$ cat src/rtl/armleocpu_axi2simple_burst_converter_if.sv
// AXI4 slave-side channel bundle for the burst converter.
// The master modport is the AXI master side; the slave modport is the bridge side.
interface armleocpu_axi2simple_burst_converter_if #(
    parameter int ADDR_WIDTH = 34,
    parameter int ID_WIDTH   = 4,
    parameter int DATA_WIDTH = 32
);
    logic                      axi_awvalid;
    logic                      axi_awready;
    logic [ADDR_WIDTH-1:0]     axi_awaddr;
    logic [ID_WIDTH-1:0]       axi_awid;
    logic [7:0]                axi_awlen;
    logic [2:0]                axi_awsize;
    logic [1:0]                axi_awburst;

    logic                      axi_wvalid;
    logic                      axi_wready;
    logic [DATA_WIDTH-1:0]     axi_wdata;
    logic [DATA_WIDTH/8-1:0]   axi_wstrb;
    logic                      axi_wlast;

    logic                      axi_bvalid;
    logic                      axi_bready;
    logic [1:0]                axi_bresp;
    logic [ID_WIDTH-1:0]       axi_bid;

    logic                      axi_arvalid;
    logic                      axi_arready;
    logic [ADDR_WIDTH-1:0]     axi_araddr;
    logic [ID_WIDTH-1:0]       axi_arid;
    logic [7:0]                axi_arlen;
    logic [2:0]                axi_arsize;
    logic [1:0]                axi_arburst;

    logic                      axi_rvalid;
    logic                      axi_rready;
    logic [DATA_WIDTH-1:0]     axi_rdata;
    logic [1:0]                axi_rresp;
    logic [ID_WIDTH-1:0]       axi_rid;
    logic                      axi_rlast;

    modport master (
        output axi_awvalid, axi_awaddr, axi_awid, axi_awlen, axi_awsize, axi_awburst,
        input  axi_awready,
        output axi_wvalid, axi_wdata, axi_wstrb, axi_wlast,
        input  axi_wready,
        input  axi_bvalid, axi_bresp, axi_bid,
        output axi_bready,
        output axi_arvalid, axi_araddr, axi_arid, axi_arlen, axi_arsize, axi_arburst,
        input  axi_arready,
        input  axi_rvalid, axi_rdata, axi_rresp, axi_rid, axi_rlast,
        output axi_rready
    );

    modport slave (
        input  axi_awvalid, axi_awaddr, axi_awid, axi_awlen, axi_awsize, axi_awburst,
        output axi_awready,
        input  axi_wvalid, axi_wdata, axi_wstrb, axi_wlast,
        output axi_wready,
        output axi_bvalid, axi_bresp, axi_bid,
        input  axi_bready,
        input  axi_arvalid, axi_araddr, axi_arid, axi_arlen, axi_arsize, axi_arburst,
        output axi_arready,
        output axi_rvalid, axi_rdata, axi_rresp, axi_rid, axi_rlast,
        input  axi_rready
    );
endinterface

$ cat src/rtl/armleocpu_axi2simple_burst_converter.sv
// AXI4 slave to simple-bus bridge: one simple-bus access per AXI beat,
// FIXED/INCR/WRAP bursts, round-robin between read and write addresses.
//
// state     | meaning
// IDLE      | arbitrate AR/AW, latch burst parameters
// RD_ACCESS | read strobe for current beat, capture read_data/response
// RD_RESP   | present R beat until rready
// WR_DATA   | accept W beats, one write strobe per beat
// WR_RESP   | present B until bready
module armleocpu_axi2simple_burst_converter #(
    parameter int ADDR_WIDTH = 34,
    parameter int ID_WIDTH   = 4,
    parameter int DATA_WIDTH = 32
) (
    input  logic                      clk,
    input  logic                      rst,
    armleocpu_axi2simple_burst_converter_if.slave bus,
    input  logic                      address_error,
    input  logic                      write_error,
    output logic [ADDR_WIDTH-1:0]     address,
    output logic                      write,
    output logic [DATA_WIDTH-1:0]     write_data,
    output logic [DATA_WIDTH/8-1:0]   write_byteenable,
    output logic                      read,
    input  logic [DATA_WIDTH-1:0]     read_data
);
    localparam int                    STROBES    = DATA_WIDTH / 8;
    localparam logic [2:0]            SIZE_FULL  = 3'($clog2(STROBES));
    localparam logic [ADDR_WIDTH-1:0] ALIGN_MASK = ~ADDR_WIDTH'(STROBES - 1);
    localparam logic [1:0] BURST_FIXED = 2'b00;
    localparam logic [1:0] BURST_INCR  = 2'b01;
    localparam logic [1:0] BURST_WRAP  = 2'b10;
    localparam logic [1:0] RESP_OKAY   = 2'b00;
    localparam logic [1:0] RESP_SLVERR = 2'b10;
    localparam logic [1:0] RESP_DECERR = 2'b11;

    typedef enum logic [2:0] {IDLE, RD_ACCESS, RD_RESP, WR_DATA, WR_RESP} state_t;

    state_t                  state_q, state_d;
    logic                    rr_read_q, rr_read_d;
    logic [ADDR_WIDTH-1:0]   addr_q, addr_d;
    logic [ID_WIDTH-1:0]     id_q, id_d;
    logic [7:0]              len_q, len_d;
    logic [1:0]              burst_q, burst_d;
    logic                    illegal_q, illegal_d;
    logic [7:0]              beat_q, beat_d;
    logic [DATA_WIDTH-1:0]   rdata_q, rdata_d;
    logic [1:0]              rresp_q, rresp_d;
    logic [1:0]              err_q, err_d;

    logic                    pick_read, pick_write, last_beat;
    logic [ADDR_WIDTH-1:0]   aligned, incr_addr, wrap_mask, next_addr;

    function automatic logic is_illegal(input logic [1:0] b, input logic [2:0] s,
                                        input logic [7:0] l);
        return (b == 2'b11) || (s != SIZE_FULL) ||
               ((b == BURST_WRAP) && !(l == 8'd1 || l == 8'd3 || l == 8'd7 || l == 8'd15));
    endfunction

    assign pick_read  = bus.axi_arvalid && (!bus.axi_awvalid || rr_read_q);
    assign pick_write = bus.axi_awvalid && !pick_read;
    assign last_beat  = (beat_q == len_q);

    // Only beat 0 may carry unaligned low bits; every later beat is aligned.
    assign aligned   = addr_q & ALIGN_MASK;
    assign incr_addr = aligned + ADDR_WIDTH'(STROBES);
    assign wrap_mask = ((ADDR_WIDTH'(len_q) + ADDR_WIDTH'(1)) << SIZE_FULL) - ADDR_WIDTH'(1);

    always_comb begin
        next_addr = incr_addr;
        case (burst_q)
            BURST_FIXED: next_addr = aligned;
            BURST_INCR:  next_addr = incr_addr;
            BURST_WRAP:  next_addr = (aligned & ~wrap_mask) | (incr_addr & wrap_mask);
            default:     next_addr = incr_addr;
        endcase
    end

    always_comb begin
        state_d   = state_q;
        rr_read_d = rr_read_q;
        addr_d    = addr_q;
        id_d      = id_q;
        len_d     = len_q;
        burst_d   = burst_q;
        illegal_d = illegal_q;
        beat_d    = beat_q;
        rdata_d   = rdata_q;
        rresp_d   = rresp_q;
        err_d     = err_q;
        bus.axi_arready = 1'b0;
        bus.axi_awready = 1'b0;
        bus.axi_wready  = 1'b0;
        bus.axi_rvalid  = 1'b0;
        bus.axi_rlast   = 1'b0;
        bus.axi_bvalid  = 1'b0;
        read  = 1'b0;
        write = 1'b0;

        case (state_q)
            IDLE: begin
                if (pick_read) begin
                    bus.axi_arready = 1'b1;
                    addr_d    = bus.axi_araddr;
                    id_d      = bus.axi_arid;
                    len_d     = bus.axi_arlen;
                    burst_d   = bus.axi_arburst;
                    illegal_d = is_illegal(bus.axi_arburst, bus.axi_arsize, bus.axi_arlen);
                    beat_d    = 8'd0;
                    err_d     = RESP_OKAY;
                    rr_read_d = 1'b0;
                    state_d   = RD_ACCESS;
                end else if (pick_write) begin
                    bus.axi_awready = 1'b1;
                    addr_d    = bus.axi_awaddr;
                    id_d      = bus.axi_awid;
                    len_d     = bus.axi_awlen;
                    burst_d   = bus.axi_awburst;
                    illegal_d = is_illegal(bus.axi_awburst, bus.axi_awsize, bus.axi_awlen);
                    beat_d    = 8'd0;
                    err_d     = RESP_OKAY;
                    rr_read_d = 1'b1;
                    state_d   = WR_DATA;
                end
            end
            RD_ACCESS: begin
                read    = !illegal_q;
                rdata_d = illegal_q ? '0 : read_data;
                rresp_d = illegal_q ? RESP_SLVERR :
                          (address_error ? RESP_DECERR : RESP_OKAY);
                state_d = RD_RESP;
            end
            RD_RESP: begin
                bus.axi_rvalid = 1'b1;
                bus.axi_rlast  = last_beat;
                if (bus.axi_rready) begin
                    if (last_beat) begin
                        state_d = IDLE;
                    end else begin
                        addr_d  = next_addr;
                        beat_d  = beat_q + 8'd1;
                        state_d = RD_ACCESS;
                    end
                end
            end
            WR_DATA: begin
                bus.axi_wready = 1'b1;
                if (bus.axi_wvalid) begin
                    write = !illegal_q;
                    // DECERR is sticky and outranks SLVERR from later beats.
                    if (illegal_q)
                        err_d = RESP_SLVERR;
                    else if (address_error)
                        err_d = RESP_DECERR;
                    else if (write_error && err_q != RESP_DECERR)
                        err_d = RESP_SLVERR;
                    if (last_beat) begin
                        state_d = WR_RESP;
                    end else begin
                        addr_d = next_addr;
                        beat_d = beat_q + 8'd1;
                    end
                end
            end
            WR_RESP: begin
                bus.axi_bvalid = 1'b1;
                if (bus.axi_bready)
                    state_d = IDLE;
            end
            default: state_d = IDLE;
        endcase
    end

    always_ff @(posedge clk or posedge rst) begin
        if (rst) begin
            state_q   <= IDLE;
            rr_read_q <= 1'b1;
            addr_q    <= '0;
            id_q      <= '0;
            len_q     <= '0;
            burst_q   <= '0;
            illegal_q <= 1'b0;
            beat_q    <= '0;
            rdata_q   <= '0;
            rresp_q   <= '0;
            err_q     <= '0;
        end else begin
            state_q   <= state_d;
            rr_read_q <= rr_read_d;
            addr_q    <= addr_d;
            id_q      <= id_d;
            len_q     <= len_d;
            burst_q   <= burst_d;
            illegal_q <= illegal_d;
            beat_q    <= beat_d;
            rdata_q   <= rdata_d;
            rresp_q   <= rresp_d;
            err_q     <= err_d;
        end
    end

    assign address          = addr_q;
    assign write_data       = bus.axi_wdata;
    assign write_byteenable = bus.axi_wstrb;
    assign bus.axi_rdata    = rdata_q;
    assign bus.axi_rresp    = rresp_q;
    assign bus.axi_rid      = id_q;
    assign bus.axi_bid      = id_q;
    assign bus.axi_bresp    = err_q;
endmodule

$ cat src/flat_wrapper.sv
// flat-port wrapper written by rule: the top's interface ports become plain ports
module armleocpu_axi2simple_burst_converter_flat 
#(
    parameter int ADDR_WIDTH = 34,
    parameter int ID_WIDTH   = 4,
    parameter int DATA_WIDTH = 32
)
  (clk, rst, address_error, write_error, address, write, write_data, write_byteenable, read, read_data, bus_axi_awvalid, bus_axi_awaddr, bus_axi_awid, bus_axi_awlen, bus_axi_awsize, bus_axi_awburst, bus_axi_awready, bus_axi_wvalid, bus_axi_wdata, bus_axi_wstrb, bus_axi_wlast, bus_axi_wready, bus_axi_bvalid, bus_axi_bresp, bus_axi_bid, bus_axi_bready, bus_axi_arvalid, bus_axi_araddr, bus_axi_arid, bus_axi_arlen, bus_axi_arsize, bus_axi_arburst, bus_axi_arready, bus_axi_rvalid, bus_axi_rdata, bus_axi_rresp, bus_axi_rid, bus_axi_rlast, bus_axi_rready);
  armleocpu_axi2simple_burst_converter_if #(.ADDR_WIDTH(ADDR_WIDTH), .ID_WIDTH(ID_WIDTH), .DATA_WIDTH(DATA_WIDTH)) bus_i ();
  input  logic clk;
  input  logic rst;
  input  logic address_error;
  input  logic write_error;
  output logic [ADDR_WIDTH-1:0] address;
  output logic write;
  output logic [DATA_WIDTH-1:0] write_data;
  output logic [DATA_WIDTH/8-1:0] write_byteenable;
  output logic read;
  input  logic [DATA_WIDTH-1:0] read_data;
  input wire logic [$bits(bus_i.axi_awvalid)-1:0] bus_axi_awvalid;
  input wire logic [$bits(bus_i.axi_awaddr)-1:0] bus_axi_awaddr;
  input wire logic [$bits(bus_i.axi_awid)-1:0] bus_axi_awid;
  input wire logic [$bits(bus_i.axi_awlen)-1:0] bus_axi_awlen;
  input wire logic [$bits(bus_i.axi_awsize)-1:0] bus_axi_awsize;
  input wire logic [$bits(bus_i.axi_awburst)-1:0] bus_axi_awburst;
  output wire logic [$bits(bus_i.axi_awready)-1:0] bus_axi_awready;
  input wire logic [$bits(bus_i.axi_wvalid)-1:0] bus_axi_wvalid;
  input wire logic [$bits(bus_i.axi_wdata)-1:0] bus_axi_wdata;
  input wire logic [$bits(bus_i.axi_wstrb)-1:0] bus_axi_wstrb;
  input wire logic [$bits(bus_i.axi_wlast)-1:0] bus_axi_wlast;
  output wire logic [$bits(bus_i.axi_wready)-1:0] bus_axi_wready;
  output wire logic [$bits(bus_i.axi_bvalid)-1:0] bus_axi_bvalid;
  output wire logic [$bits(bus_i.axi_bresp)-1:0] bus_axi_bresp;
  output wire logic [$bits(bus_i.axi_bid)-1:0] bus_axi_bid;
  input wire logic [$bits(bus_i.axi_bready)-1:0] bus_axi_bready;
  input wire logic [$bits(bus_i.axi_arvalid)-1:0] bus_axi_arvalid;
  input wire logic [$bits(bus_i.axi_araddr)-1:0] bus_axi_araddr;
  input wire logic [$bits(bus_i.axi_arid)-1:0] bus_axi_arid;
  input wire logic [$bits(bus_i.axi_arlen)-1:0] bus_axi_arlen;
  input wire logic [$bits(bus_i.axi_arsize)-1:0] bus_axi_arsize;
  input wire logic [$bits(bus_i.axi_arburst)-1:0] bus_axi_arburst;
  output wire logic [$bits(bus_i.axi_arready)-1:0] bus_axi_arready;
  output wire logic [$bits(bus_i.axi_rvalid)-1:0] bus_axi_rvalid;
  output wire logic [$bits(bus_i.axi_rdata)-1:0] bus_axi_rdata;
  output wire logic [$bits(bus_i.axi_rresp)-1:0] bus_axi_rresp;
  output wire logic [$bits(bus_i.axi_rid)-1:0] bus_axi_rid;
  output wire logic [$bits(bus_i.axi_rlast)-1:0] bus_axi_rlast;
  input wire logic [$bits(bus_i.axi_rready)-1:0] bus_axi_rready;
  assign bus_i.axi_awvalid = bus_axi_awvalid;
  assign bus_i.axi_awaddr = bus_axi_awaddr;
  assign bus_i.axi_awid = bus_axi_awid;
  assign bus_i.axi_awlen = bus_axi_awlen;
  assign bus_i.axi_awsize = bus_axi_awsize;
  assign bus_i.axi_awburst = bus_axi_awburst;
  assign bus_axi_awready = bus_i.axi_awready;
  assign bus_i.axi_wvalid = bus_axi_wvalid;
  assign bus_i.axi_wdata = bus_axi_wdata;
  assign bus_i.axi_wstrb = bus_axi_wstrb;
  assign bus_i.axi_wlast = bus_axi_wlast;
  assign bus_axi_wready = bus_i.axi_wready;
  assign bus_axi_bvalid = bus_i.axi_bvalid;
  assign bus_axi_bresp = bus_i.axi_bresp;
  assign bus_axi_bid = bus_i.axi_bid;
  assign bus_i.axi_bready = bus_axi_bready;
  assign bus_i.axi_arvalid = bus_axi_arvalid;
  assign bus_i.axi_araddr = bus_axi_araddr;
  assign bus_i.axi_arid = bus_axi_arid;
  assign bus_i.axi_arlen = bus_axi_arlen;
  assign bus_i.axi_arsize = bus_axi_arsize;
  assign bus_i.axi_arburst = bus_axi_arburst;
  assign bus_axi_arready = bus_i.axi_arready;
  assign bus_axi_rvalid = bus_i.axi_rvalid;
  assign bus_axi_rdata = bus_i.axi_rdata;
  assign bus_axi_rresp = bus_i.axi_rresp;
  assign bus_axi_rid = bus_i.axi_rid;
  assign bus_axi_rlast = bus_i.axi_rlast;
  assign bus_i.axi_rready = bus_axi_rready;
  armleocpu_axi2simple_burst_converter #(.ADDR_WIDTH(ADDR_WIDTH), .ID_WIDTH(ID_WIDTH), .DATA_WIDTH(DATA_WIDTH)) u_core (.clk(clk), .rst(rst), .bus(bus_i), .address_error(address_error), .write_error(write_error), .address(address), .write(write), .write_data(write_data), .write_byteenable(write_byteenable), .read(read), .read_data(read_data));
endmodule
$ cat config.mk
export PLATFORM = asap7
export DESIGN_NAME = armleocpu_axi2simple_burst_converter_flat
export DESIGN_NICKNAME = d
export VERILOG_FILES = /design/src/rtl/armleocpu_axi2simple_burst_converter_if.sv /design/src/rtl/armleocpu_axi2simple_burst_converter.sv /design/src/flat_wrapper.sv
export SDC_FILE = /design/constraint.sdc
export NUM_CORES = 1
export LEC_CHECK = 0
export ABC_AREA = 1
export ABC_CLOCK_PERIOD_IN_PS = 690
export CAP_MARGIN = 0
export CORE_MARGIN = 3
export CORE_UTILIZATION = 50
export CORNER = BC
export CTS_CLUSTER_SIZE = 20
export DETAILED_ROUTE_END_ITERATION = 6
export DONT_BUFFER_PORTS = 1
export PLACE_DENSITY_LB_ADDON = 0.12
export SYNTH_ARGS = -nofsm -noshare
export SYNTH_HDL_FRONTEND = slang
export SYNTH_SLANG_ARGS = --single-unit
$ cat constraint.sdc
# times in ps, capacitances in fF
create_clock -name clk -period 690 [get_ports clk]
set_input_delay 34.5 -clock clk [delete_from_list [all_inputs] [get_ports clk]]
set_output_delay 34.5 -clock clk [all_outputs]
set_load 5 [all_outputs]
## Yosys cells after proc, flatten, opt, wreduce, memory -nomap -nowiden

Cells that the tools add are included.

| cells by class | value |
|---|---|
| add/subtract/negate cells | 4 |
| equality and inequality tests | 27 |
| multiplexer cells | 53 |
| bitwise operators | 4 |
| reduce and logical (&&, ||, !) cells | 30 |

Operators by type and width:

| operator | number |
|---|---|
| 2-to-1 mux 34 bit | 5 |
| one-hot mux 34 bit (3 select lines) | 1 |
| bitwise AND 34 bit | 2 |
| one-hot mux 34 bit (2 select lines) | 1 |
| 2-to-1 mux 8 bit | 7 |
| adder 34 x 3 -> 34 bit (second input constant) | 1 |
| NOT 34 bit | 1 |
| OR 34 bit | 1 |
| subtractor 34 x 1 -> 34 bit (second input constant) | 1 |
| 2-to-1 mux 32 bit | 1 |
| one-hot mux 8 bit (3 select lines) | 1 |
| 2-to-1 mux 2 bit | 10 |
| 2-to-1 mux 3 bit | 6 |
| 2-to-1 mux 1 bit | 17 |
| == test 8 x 1 -> 1 bit (second input constant) | 2 |
| == test 8 x 2 -> 1 bit (second input constant) | 2 |
| == test 8 x 3 -> 1 bit (second input constant) | 2 |
| == test 8 x 4 -> 1 bit (second input constant) | 2 |
| one-hot mux 3 bit (5 select lines) | 1 |
| logical OR 1 bit | 11 |
| == test 2 bit (second input constant) | 5 |
| adder 8 x 1 -> 9 bit (second input constant) | 1 |
| adder 8 x 1 -> 8 bit (second input constant) | 1 |
| == test 8 bit | 1 |
| 19 further kinds | 35 |

| word-level totals | value |
|---|---|
| bits in registers | 97 |
| input bits | 180 |
| output and inout bits | 122 |
| logic and storage cells | 129 |

## Depth between registers and ports, before layout

Gate-level depths: netlist of run 1.

| depth | value |
|---|---|
| depth in word-level cells | 9 |
| depth in mapped cells | 11 |
| depth with buffers taken out | 10 |

## Worst setup path after synthesis of run 1

No wires, ideal clock.

| timing path | value |
|---|---|
| path type | register to register |
| start point | register u_core.state_q[1] |
| end point | register u_core.addr_q[7], in the netlist u_core.address[7] |
| library setup time | 15.2 ps |
| arrival | 217.0 ps |
| data required time | 674.8 ps |
| path slack | 457.8 ps |
| stages on the path, launching flop included | 11 |
| path buffers | 1 |
| period minus slack after synthesis | 232.2 ps |
| cells stage by stage | DFFASRHQNx1 -> INVx3 -> NAND2x2 -> NOR2x2 -> NAND2x2 -> NAND3x1 -> NOR2x2 -> NAND2x2 -> BUFx4f -> NOR2x1 -> AOI21x1 |

| on the way | value |
|---|---|
| word-level cells in the longest chain between the ends | 3 |
| elaborated cells between the ends (all ways) | 9 |
| classes of those cells | 5 x eq/ne; 1 x mux; 3 x reduce/logical |

Ends and longest elaborated chain:

| element | line | text |
|---|---|---|
| start: declaration | armleocpu_axi2simple_burst_converter.sv:39 | `state_t state_q, state_d;` |
| start signal: assignment | armleocpu_axi2simple_burst_converter.sv:188 | `state_q <= state_d;` |
| == test 3 x 2 -> 1 bit or logical NOT 3 bit (tied branches) | armleocpu_axi2simple_burst_converter.sv:100 | `case (state_q)` |
| != test 2 bit (no source line) (tied with other cells) | -- |  |
| AND reduction 4 bit (no source line) | -- |  |
| end signal: assignment | armleocpu_axi2simple_burst_converter.sv:190 | `addr_q <= addr_d;` |
| end: declaration | armleocpu_axi2simple_burst_converter.sv:41 | `logic [ADDR_WIDTH-1:0] addr_q, addr_d;` |

Parallel ways exist; a longest one is shown, timed or not.
A chain may end at the register's enable or synchronous reset.

## Final worst setup path of run 1

| timing path | value |
|---|---|
| start point | register u_core.rr_read_q |
| end point | register u_core.addr_q[10], in the netlist u_core.address[10] |

| on the way | value |
|---|---|
| word-level cells in the longest chain between the ends | 6 |
| elaborated cells between the ends (all ways) | 8 |
| classes of those cells | 1 x eq/ne; 2 x mux; 5 x reduce/logical |

Ends and longest elaborated chain:

| element | line | text |
|---|---|---|
| start: declaration | armleocpu_axi2simple_burst_converter.sv:40 | `logic rr_read_q, rr_read_d;` |
| start signal: assignment | armleocpu_axi2simple_burst_converter.sv:189 | `rr_read_q <= rr_read_d;` |
| logical OR 1 bit * | armleocpu_axi2simple_burst_converter.sv:60 | `assign pick_read = bus.axi_arvalid && (!bus.axi_awvalid \|\| rr_read_q);` |
| logical AND 1 bit * | armleocpu_axi2simple_burst_converter.sv:60 |  |
| logical NOT 1 bit | armleocpu_axi2simple_burst_converter.sv:61 | `assign pick_write = bus.axi_awvalid && !pick_read;` |
| logical AND 1 bit | armleocpu_axi2simple_burst_converter.sv:61 |  |
| != test 3 x 1 -> 1 bit (no source line) | -- |  |
| AND reduction 4 bit (no source line) | -- |  |

Mark *: on every way between the ends. The rest lies on a longest branch, timed or not.

==> results of run 1 <==
cells by family (layout without fill, tap and decap cells):
group                  count (synthesis)  in the layout
AO/OA/AOI/OAI                        244            244
buffers and inverters                191            246
flip-flops                            97             97
other                                  1             97
AND/OR/NAND/NOR                      286            286
XOR/XNOR                              30             30
power breakdown:
group | total, mW | switching (mW) | internal, mW
sequential | 0.426 | 0.0903 | 0.336
combinational | 1.08 | 0.706 | 0.379
clock | 0.134 | 0.0906 | 0.0436
total | 1.65 | 0.887 | 0.758
cell type report:
| class | instances | share of cell area (%) |
|---|---|---|
| clock buffer | 9 | 0.777 |
| inverter | 117 | 4.43 |
| sequential | 97 | 31.1 |
| clock inverter | 7 | 1.42 |
| timing repair buffer | 113 | 6.98 |
| tap | 104 | 2.56 |
| tie | 97 | 3.59 |
| multi-input combinational | 560 | 49.2 |
sequential cells by signal (all words and copies together) (netlist names):
signal / flops
u_core.address: 34
u_core.beat_q: 8
u_core.burst_q: 2
u_core.bus.axi_bid: 4
u_core.bus.axi_bresp: 2
u_core.bus.axi_rdata: 32
u_core.bus.axi_rresp: 2
u_core.illegal_q: 1
u_core.len_q: 8
u_core.rr_read_q: 1
u_core.state_q: 3
per-stage QoR:
stage / std cells / worst slack [ps] / area [um2] / hold WS [ps]
floorplan: 945 / 402 / 110 / 36.2
global placement: 976 / 303 / 107 / 36.7
detailed placement: 976 / 298 / 107 / 36.9
CTS: 1094 / 292 / 118 / 0.214
global route: 1104 / 269 / 118 / 0.126
finish: 1104 / 286 / 118 / -3.05
layout by cell type (no fill, tap or decap), types with 2 or more instances in the layout:
| cell type | netlist | final |
|---|---|---|
| AND2x2_ASAP7_75t_R | 25 | 25 |
| AND3x1_ASAP7_75t_R | 19 | 19 |
| AND4x1_ASAP7_75t_R | 5 | 5 |
| AO21x1_ASAP7_75t_R | 68 | 68 |
| AO22x1_ASAP7_75t_R | 34 | 34 |
| AOI21x1_ASAP7_75t_R | 27 | 27 |
| BUFx2_ASAP7_75t_R | 69 | 112 |
| BUFx4_ASAP7_75t_R | 0 | 9 |
| CKINVDCx6p67_ASAP7_75t_R | 0 | 2 |
| DFFASRHQNx1_ASAP7_75t_R | 97 | 97 |
| INVx1_ASAP7_75t_R | 112 | 111 |
| INVx2_ASAP7_75t_R | 3 | 4 |
| INVx3_ASAP7_75t_R | 2 | 2 |
| INVx5_ASAP7_75t_R | 0 | 3 |
| NAND2x1_ASAP7_75t_R | 114 | 114 |
| NAND2x2_ASAP7_75t_R | 7 | 7 |
| NAND3x1_ASAP7_75t_R | 9 | 9 |
| NOR2x1_ASAP7_75t_R | 92 | 92 |
| NOR2x2_ASAP7_75t_R | 5 | 5 |
| OA211x2_ASAP7_75t_R | 11 | 11 |
| OA21x2_ASAP7_75t_R | 26 | 26 |
| OA22x2_ASAP7_75t_R | 3 | 3 |
| OAI21x1_ASAP7_75t_R | 73 | 73 |
| OAI22x1_ASAP7_75t_R | 2 | 2 |
| OR2x2_ASAP7_75t_R | 3 | 3 |
| OR4x1_ASAP7_75t_R | 6 | 6 |
| TIEHIx1_ASAP7_75t_R | 1 | 97 |
| XOR2x2_ASAP7_75t_R | 29 | 29 |
worst max path at each step:
stage               slack (ps)            endpoint  depth (start not counted)
finish                     286  u_core.address[10]                          9
floorplan                  402    u_core.rr_read_q                          1
CTS                        292  u_core.address[18]                          9
global placement           303  u_core.address[19]                          9
detailed placement         298  u_core.address[18]                          9
global route               269  u_core.address[20]                          9
layer usage:
layer	GRT usage, %	wire [um]	vias to the layer above
M1	-	-	2899
M2	15.3	925	4146
M3	14.8	1310	566
M4	5.38	444	224
M5	5.11	308	20
M6	0.0847	2	0
M7	0	0	-
==> impl_metrics.json, run 1 <==
{
  "dominant_combinational_cell_family_by_area_after_synthesis": "compound AO/OA/AOI/OAI gates",
  "min_period_over_period_pct": 58.5,
  "cts.clk_slew.worst_paths_ps": 29,
  "grt_start_max_net_pins": 56,
  "grt_first_pass_wirelength_um": 4380,
  "chipHeight_um": 20.5,
  "rsz_0062_raised_after_global_routing": "false",
  "rrSetupSlack_ps": 286,
  "post_route_minimum_period_ps": 404,
  "run_status": "finished, violations left",
  "io_buffer_count": 0,
  "syn_area_um2": 106,
  "cell_chain_critical_path": "NAND2x2, NAND2x2, NAND2x1, OAI21x1, NOR2x2, NAND2x2, NOR2x2, NAND2x1, NAND2x1",
  "synth-compound-area-share_pct": 25.3,
  "timing.critical_path.to_type": "flop",
  "cpPeakStageDelay_ps": 72,
  "fmaxAchievable_mhz": 2480,
  "timing_worst_setup_path_type": "flop to flop",
  "power.static_leakage_nw": 56.5,
  "hold_buffers": 102,
  "timing.rr.start": "u_core.rr_read_q",
  "dr.first_iter.drc_count": 168,
  "post_synth_fa_ha_maj_area_fraction_pct": 0,
  "distinct_cell_type_count_after_synthesis": 30,
  "cellPowerDensity_nw_per_um2": 13900,
  "critical_path.n_buffers_inverters": 0,
  "timing.critical_path.from_type": "flop",
  "hold_path.class": "primary input to async pin",
  "setup_tns_ps": 0,
  "worstReg2RegEnd": "u_core.address[10]",
  "synth.most_common_cell": "NAND2x1_ASAP7_75t_R",
  "post_route_cells_drive_above_1_share_pct": 24.4,
  "diodes": 0,
  "dp_hpwl_um": 2350,
  "number_of_cells_on_the_worst_reg_to_reg_path": 9,
  "clock_tree.htree_level_count": 3,
  "final.setup_skew_ps": 6.78,
  "syn-mean-instance-area_um2": 0.125,
  "yosysTopAreaCell": "DFFASRHQNx1_ASAP7_75t_R",
  "maximum_buffer_depth_of_the_clock_tree": 2,
  "multiInputGateArea_um2": 58.1,
  "finalCoreUtilization_pct": 58.2,
  "critical-path-top-delay-family": "simple AND/OR/NAND/NOR gates",
  "drc": 0,
  "setup_viol": 0,
  "violations": "hold timing",
  "synth-seq-cells": 97,
  "initial_core_util_pct": 52.0,
  "die_w_um": 20.5,
  "dr.pass1.iters": 4,
  "fillers": 1113,
  "final_max_slew_viol_count": 0,
  "synth_xor_area_share_pct": 4.56,
  "async_s_r_ff_share_synth_pct": 100,
  "area_growth_pct": 11.9,
  "wire_per_inst_um": 2.71,
  "postRouteWirelength_um": 2990,
  "cts_root_buffer": "BUFx4_ASAP7_75t_R",
  "placeableCoreArea_um2": 203,
  "area.sequential_um2": 36.8,
  "synth_top_area_share_pct": 34.8,
  "critical_path_peak_fanout": 55,
  "critical_path_required_ps": 727,
  "number_of_instances_resized_during_post_cts_repair": 0,
  "max-cap-violations": 0,
  "synth_simple_gate_area_share_pct": 25.1,
  "tritoncts_clock_tree": "done",
  "post-layout-total-power_mw": 1.65,
  "netlist_top_cells_area": "DFFASRHQNx1_ASAP7_75t_R 35%, NAND2x1_ASAP7_75t_R 9.4%, OAI21x1_ASAP7_75t_R 8.1%",
  "numClockSinks": 97,
  "critical_path_s_slowest_cell": "NAND2x2_ASAP7_75t_R",
  "max_slew.worst_pin.slew_ps": 211,
  "final_net_count": 1175,
  "final.hold.worst_slack_ps": -3.05,
  "route.antenna.remaining_nets": 0,
  "cp-startpoint": "u_core.rr_read_q",
  "post_synth_inst_count": 849,
  "worst_slew_margin_rel_pct": 34.2,
  "detailroute.via_count": 7855,
  "max-vdd-ir-drop_mv": 3.13,
  "worstSkewPairLatency_ps": 54,
  "synth_seq_area_share_pct": 34.8,
  "yosys_warnings": 1,
  "place_congestion": 0.574,
  "first_global_vias": 7356,
  "dominantRegCellSynth": "DFFASRHQNx1_ASAP7_75t_R",
  "postCtsSetupRepairBufs": 0,
  "worstPathArrival_ps": 441,
  "synthTopCellsByCount": "114 x NAND2x1_ASAP7_75t_R, 112 x INVx1_ASAP7_75t_R, 97 x DFFASRHQNx1_ASAP7_75t_R",
  "boundaryPins": 302,
  "grt_util_all_layers_pct": 8.19,
  "drt-vias-per-instance": 7.12,
  "cts_inserted_buffers": 9,
  "fp.dieArea_um2": 422,
  "report.final.hold_viol_count": 2,
  "placement_row_count": 52,
  "grt_remaining_overflow": 0
}
Note: power is estimated with default switching activity, not from simulation.
==> run 2: changes to the inputs <==
- ABC_CLOCK_PERIOD_IN_PS: 690 -> 409
- clock period: 690 -> 409 ps (I/O delays scaled with it)
==> impl_metrics.json, run 2 (synthesis results as in run 1) <==
{
  "run_status": "finished, final reports clean",
  "report.final.hold_viol_count": 0,
  "fp.dieArea_um2": 422,
  "layout_commonest_cell": "BUFx2_ASAP7_75t_R",
  "placeableCoreArea_um2": 203,
  "worstPathArrival_ps": 384,
  "maximum_buffer_depth_of_the_clock_tree": 2,
  "grt_first_pass_wirelength_um": 4550,
  "min_period_over_period_pct": 82.0,
  "postCtsSetupRepairBufs": 0,
  "chipHeight_um": 20.5,
  "highest_signal_layer": "M6",
  "fillers": 1098,
  "die_w_um": 20.5,
  "post_route_minimum_period_ps": 336,
  "m3_length_um": 1470,
  "hold_path.class": "primary input to flop",
  "detailroute.via_count": 8611,
  "wire_per_inst_um": 2.57,
  "cts_root_buffer": "BUFx4_ASAP7_75t_R",
  "timing.critical_path.to_type": "flop",
  "final_area_um2": 129,
  "final_max_slew_viol_count": 0,
  "m2Wirelength_um": 952,
  "timing_worst_setup_path_type": "flop to flop",
  "dp_hpwl_um": 2400,
  "place_congestion": 0.576,
  "max-vdd-ir-drop_mv": 4.86,
  "drt-vias-per-instance": 6.91,
  "drc": 0,
  "post_route_cells_drive_above_1_share_pct": 33.8,
  "numClockSinks": 97,
  "first_global_vias": 7972,
  "rsz_0062_raised_after_global_routing": "false",
  "grt_util_all_layers_pct": 8.49,
  "final_net_count": 1317,
  "area_growth_pct": 21.8,
  "max-cap-violations": 0,
  "cellPowerDensity_nw_per_um2": 22500,
  "tritoncts_clock_tree": "done",
  "diodes": 0,
  "max_slew.worst_pin.slew_ps": 162,
  "initial_core_util_pct": 52.0,
  "route.antenna.remaining_nets": 0,
  "dr.first_iter.drc_count": 188,
  "worst_slew_margin_rel_pct": 49.5,
  "m4WireLength_um": 462,
  "clock_tree.htree_level_count": 3,
  "postPlaceCellArea_um2": 108,
  "postRouteWirelength_um": 3200,
  "grt_start_max_net_pins": 53,
  "boundaryPins": 302,
  "dr.pass1.iters": 4,
  "grt_remaining_overflow": 0,
  "timing.critical_path.from_type": "flop",
  "final.setup_skew_ps": 5.40,
  "critical_path_peak_fanout": 35,
  "placement_row_count": 52,
  "multiInputGateArea_um2": 58.1,
  "largest_register_ffs": 34,
  "area.sequential_um2": 36.8,
  "cts_inserted_buffers": 9,
  "number_of_instances_resized_during_post_cts_repair": 0,
  "fmaxAchievable_mhz": 2980,
  "final_cell_mix": "249 x BUFx2_ASAP7_75t_R, 114 x NAND2x1_ASAP7_75t_R, 111 x INVx1_ASAP7_75t_R, 97 x DFFASRHQNx1_ASAP7_75t_R, 97 x TIEHIx1_ASAP7_75t_R",
  "cts.clk_slew.worst_paths_ps": 27,
  "critical_path_required_ps": 457,
  "worstSkewPairLatency_ps": 53,
  "setup_tns_ps": 0,
  "power.static_leakage_nw": 63.1,
  "setup_viol": 0,
  "io_buffer_count": 0
}
run 2: power by group:
part / internal (mW) / leakage (nW) / switching [mW]
Combinational: 0.721 / 51.0 / 1.23
Clock: 0.0736 / 1.47 / 0.154
Sequential: 0.567 / 10.6 / 0.154
run 2: repair_timing:
| item | 4_1_cts | 5_1_grt |
|---|---|---|
| endpoints found under the setup margin | 0 | 0 |
| hold endpoints to repair | 133 | 35 |
| hold buffers | 200 | 49 |
run 2: final cells by class:
cell class	instances	area share [%]
Timing Repair Buffer	255	14.6
Tie cell	97	3.30
Multi-Input combinational cell	560	45.2
Tap cell	104	2.36
Clock inverter	7	1.30
Sequential cell	97	28.6
Inverter	117	4.07
Clock buffer	9	0.713
run 2: through the flow:
| stage | utilization (%) | setup slack (ps) | instances | power, mW | hold WS (ps) |
|---|---|---|---|---|---|
| after floorplan | - | 135 | 945 | 2.36 | 22.4 |
| after global placement | 53.2 | 86.6 | 981 | 2.46 | 22.7 |
| after detailed placement | 53.2 | 81.7 | 981 | 2.48 | 22.8 |
| after CTS | 61.6 | 75.5 | 1197 | 2.89 | -12.4 |
| after global routing | 63.4 | 57.5 | 1246 | 3.01 | 0.193 |
| final | 63.4 | 73.4 | 1246 | 2.90 | 1.80 |
run 2: layer usage:
layer	vias to the layer above	GRT usage [%]
M7	-	0
M6	0	0.0847
M5	16	5.08
M4	221	5.45
M3	622	16.4
M2	4569	14.9
M1	3183	-
run 2: critical path, stage by stage, from the launching register on:
cell and delay, ps:
DFFASRHQNx1_ASAP7_75t_R 62, INVx3_ASAP7_75t_R 14, NAND2x2_ASAP7_75t_R 15, BUFx3_ASAP7_75t_R 34, NAND2x1_ASAP7_75t_R 20, NAND3x1_ASAP7_75t_R 23, NOR2x2_ASAP7_75t_R 16, NAND2x2_ASAP7_75t_R 52
NOR2x2_ASAP7_75t_R 47, NAND2x1_ASAP7_75t_R 21, NAND2x1_ASAP7_75t_R 8
run 2: final timing paths:
path	from	endpoint	slack, ps	depth (start not counted)
hold / removal	bus_axi_arburst[0]	u_core.burst_q[0]	2	4
min in group asynchronous	rst	u_core.state_q[1]	12	3
max in group asynchronous	rst	u_core.bus.axi_rdata[3]	293	4
setup reg to reg	u_core.state_q[1]	u_core.address[20]	73	10
setup / recovery	u_core.state_q[1]	u_core.address[20]	73	10
hold reg to reg	u_core.address[5]	u_core.address[5]	45	1
==> run 3: changes to the inputs <==
- ABC_CLOCK_PERIOD_IN_PS: 409 -> 310
- clock period: 409 -> 310 ps (I/O delays scaled with it)
==> impl_metrics.json, run 3 (synthesis results as in run 1) <==
{
  "initial_core_util_pct": 52.0,
  "rsz_0062_raised_after_global_routing": "false",
  "critical_path.most_common_cell": "NAND2x1_ASAP7_75t_R",
  "timing_worst_setup_path_type": "flop to flop",
  "number_of_cells_on_the_worst_reg_to_reg_path": 9,
  "critical_path_required_ps": 357,
  "cell_depth_of_the_worst_min_delay_path": 4,
  "timing.critical_path.depth": 9,
  "critical-path-top-delay-family": "simple AND/OR/NAND/NOR gates",
  "worstSkewPairLatency_ps": 52,
  "final.setup_skew_ps": 4.39,
  "worstPathArrival_ps": 333,
  "largest_register_ffs": 34,
  "setup_tns_ps": 0,
  "post-place-cells": 987,
  "drt-vias-per-instance": 6.78,
  "number_of_instances_resized_during_post_cts_repair": 0,
  "min_period_over_period_pct": 92.4,
  "boundaryPins": 302,
  "layout_commonest_cell": "BUFx2_ASAP7_75t_R",
  "cellPowerDensity_nw_per_um2": 29700,
  "chipHeight_um": 20.5,
  "timing.critical_path.from_type": "flop",
  "postRouteWirelength_um": 3230,
  "wire_per_inst_um": 2.52,
  "cts_inserted_buffers": 9,
  "dp_hpwl_um": 2410,
  "die_w_um": 20.5,
  "grt_first_pass_wirelength_um": 4590,
  "first_global_vias": 7959,
  "timing.critical_path.to_type": "flop",
  "setup_viol": 0,
  "power.static_leakage_nw": 64.9,
  "fp.dieArea_um2": 422,
  "max-vdd-ir-drop_mv": 7.54,
  "route.antenna.remaining_nets": 0,
  "grt_start_max_net_pins": 52,
  "placeableCoreArea_um2": 203,
  "io_buffer_count": 0,
  "maximum_buffer_depth_of_the_clock_tree": 2,
  "cts_root_buffer": "BUFx4_ASAP7_75t_R",
  "fmaxAchievable_mhz": 3490,
  "placement_row_count": 52,
  "worst_slew_margin_rel_pct": 48.0,
  "post_route_cells_drive_above_1_share_pct": 35.8,
  "run_status": "finished, final reports clean",
  "area_growth_pct": 24.6,
  "max_slew.worst_pin.slew_ps": 167,
  "critical_path.n_buffers_inverters": 1,
  "grt_util_all_layers_pct": 8.51,
  "critical_path_peak_fanout": 16,
  "hold_path.class": "primary input to flop",
  "dr.first_iter.drc_count": 142,
  "dr.pass1.iters": 4,
  "grt_remaining_overflow": 0,
  "cell_chain_critical_path": "INVx1, NOR2x1, NAND2x1, OAI21x1, NOR2x2, NAND2x2, NOR2x2, NAND2x1, NAND2x1",
  "final_cell_mix": "279 x BUFx2_ASAP7_75t_R, 114 x NAND2x1_ASAP7_75t_R, 111 x INVx1_ASAP7_75t_R, 97 x DFFASRHQNx1_ASAP7_75t_R, 97 x TIEHIx1_ASAP7_75t_R",
  "final_net_count": 1353,
  "postCtsSetupRepairBufs": 0,
  "max-cap-violations": 0,
  "clock_tree.htree_level_count": 3,
  "numClockSinks": 97,
  "drc": 0,
  "diodes": 0,
  "critical_path_s_slowest_cell": "DFFASRHQNx1_ASAP7_75t_R",
  "cpPeakStageDelay_ps": 59,
  "cts.clk_slew.worst_paths_ps": 25,
  "detailroute.via_count": 8698,
  "place_congestion": 0.577,
  "report.final.hold_viol_count": 0,
  "tritoncts_clock_tree": "done",
  "final_max_slew_viol_count": 0,
  "post_route_minimum_period_ps": 286,
  "final-instance-count-excl-fill": 1282
}
run 3: area by class of cell:
cell class	instances	area (um2)
multi-input cells	560	58.1
clock buffers	9	0.919
tie cells	97	4.24
inverters	117	5.23
well taps	104	3.03
flip-flops and latches	97	36.8
clock inverters	7	1.92
fillers	1038	71.4
repair buffers	291	21.5
run 3: power by group:
part	switching, mW	total (mW)	internal, mW
Combinational	1.65	2.67	1.02
Sequential	0.202	0.950	0.748
Clock	0.201	0.298	0.0968
run 3: final timing paths:
path	startpoint	end	slack [ps]
worst min register to register	u_core.address[4]	u_core.address[4]	45
worst max-delay path	u_core.state_q[0]	u_core.address[22]	24
worst max register to register	u_core.state_q[0]	u_core.address[22]	24
max in group asynchronous	rst	u_core.address[30]	253
min in group asynchronous	rst	u_core.bus.axi_rresp[0]	9
worst min-delay path	bus_axi_arvalid	u_core.burst_q[1]	1
run 3: repair_timing:
action / 4_1_cts / 5_1_grt
hold buffers: 202 / 77
setup endpoints to repair: 0 / 0
endpoints found under the hold margin: 129 / 40
run 3: worst min-delay path, cell delays in order:
cell	delay, ps
AND3x1_ASAP7_75t_R	11
AO21x1_ASAP7_75t_R	14
BUFx2_ASAP7_75t_R	13
AO21x1_ASAP7_75t_R	13
run 3: metrics by stage:
step	hold slack (ps)	total power [mW]	setup slack, ps	cell area, um2	utilization, %
finish	1.38	3.91	23.6	132	64.8
global route	0.188	4.06	15.6	132	64.8
CTS	-18.1	3.88	29.9	126	62.1
detailed placement	13.5	3.30	39.1	109	53.4
global placement	13.2	3.27	43.3	109	53.4
floorplan	17.4	3.11	40.8	110	-
run 3: routing by layer:
layer | track usage, % | share of wire [%] | wire [um] | vias up
M1 | - | - | - | 3254
M2 | 15.4 | 30 | 960 | 4581
M3 | 16.7 | 47 | 1510 | 620
M4 | 5.45 | 15 | 470 | 225
M5 | 4.31 | 8.8 | 285 | 18
M6 | 0.0847 | 0.031 | 1 | 0
M7 | 0 | 0 | 0 | -
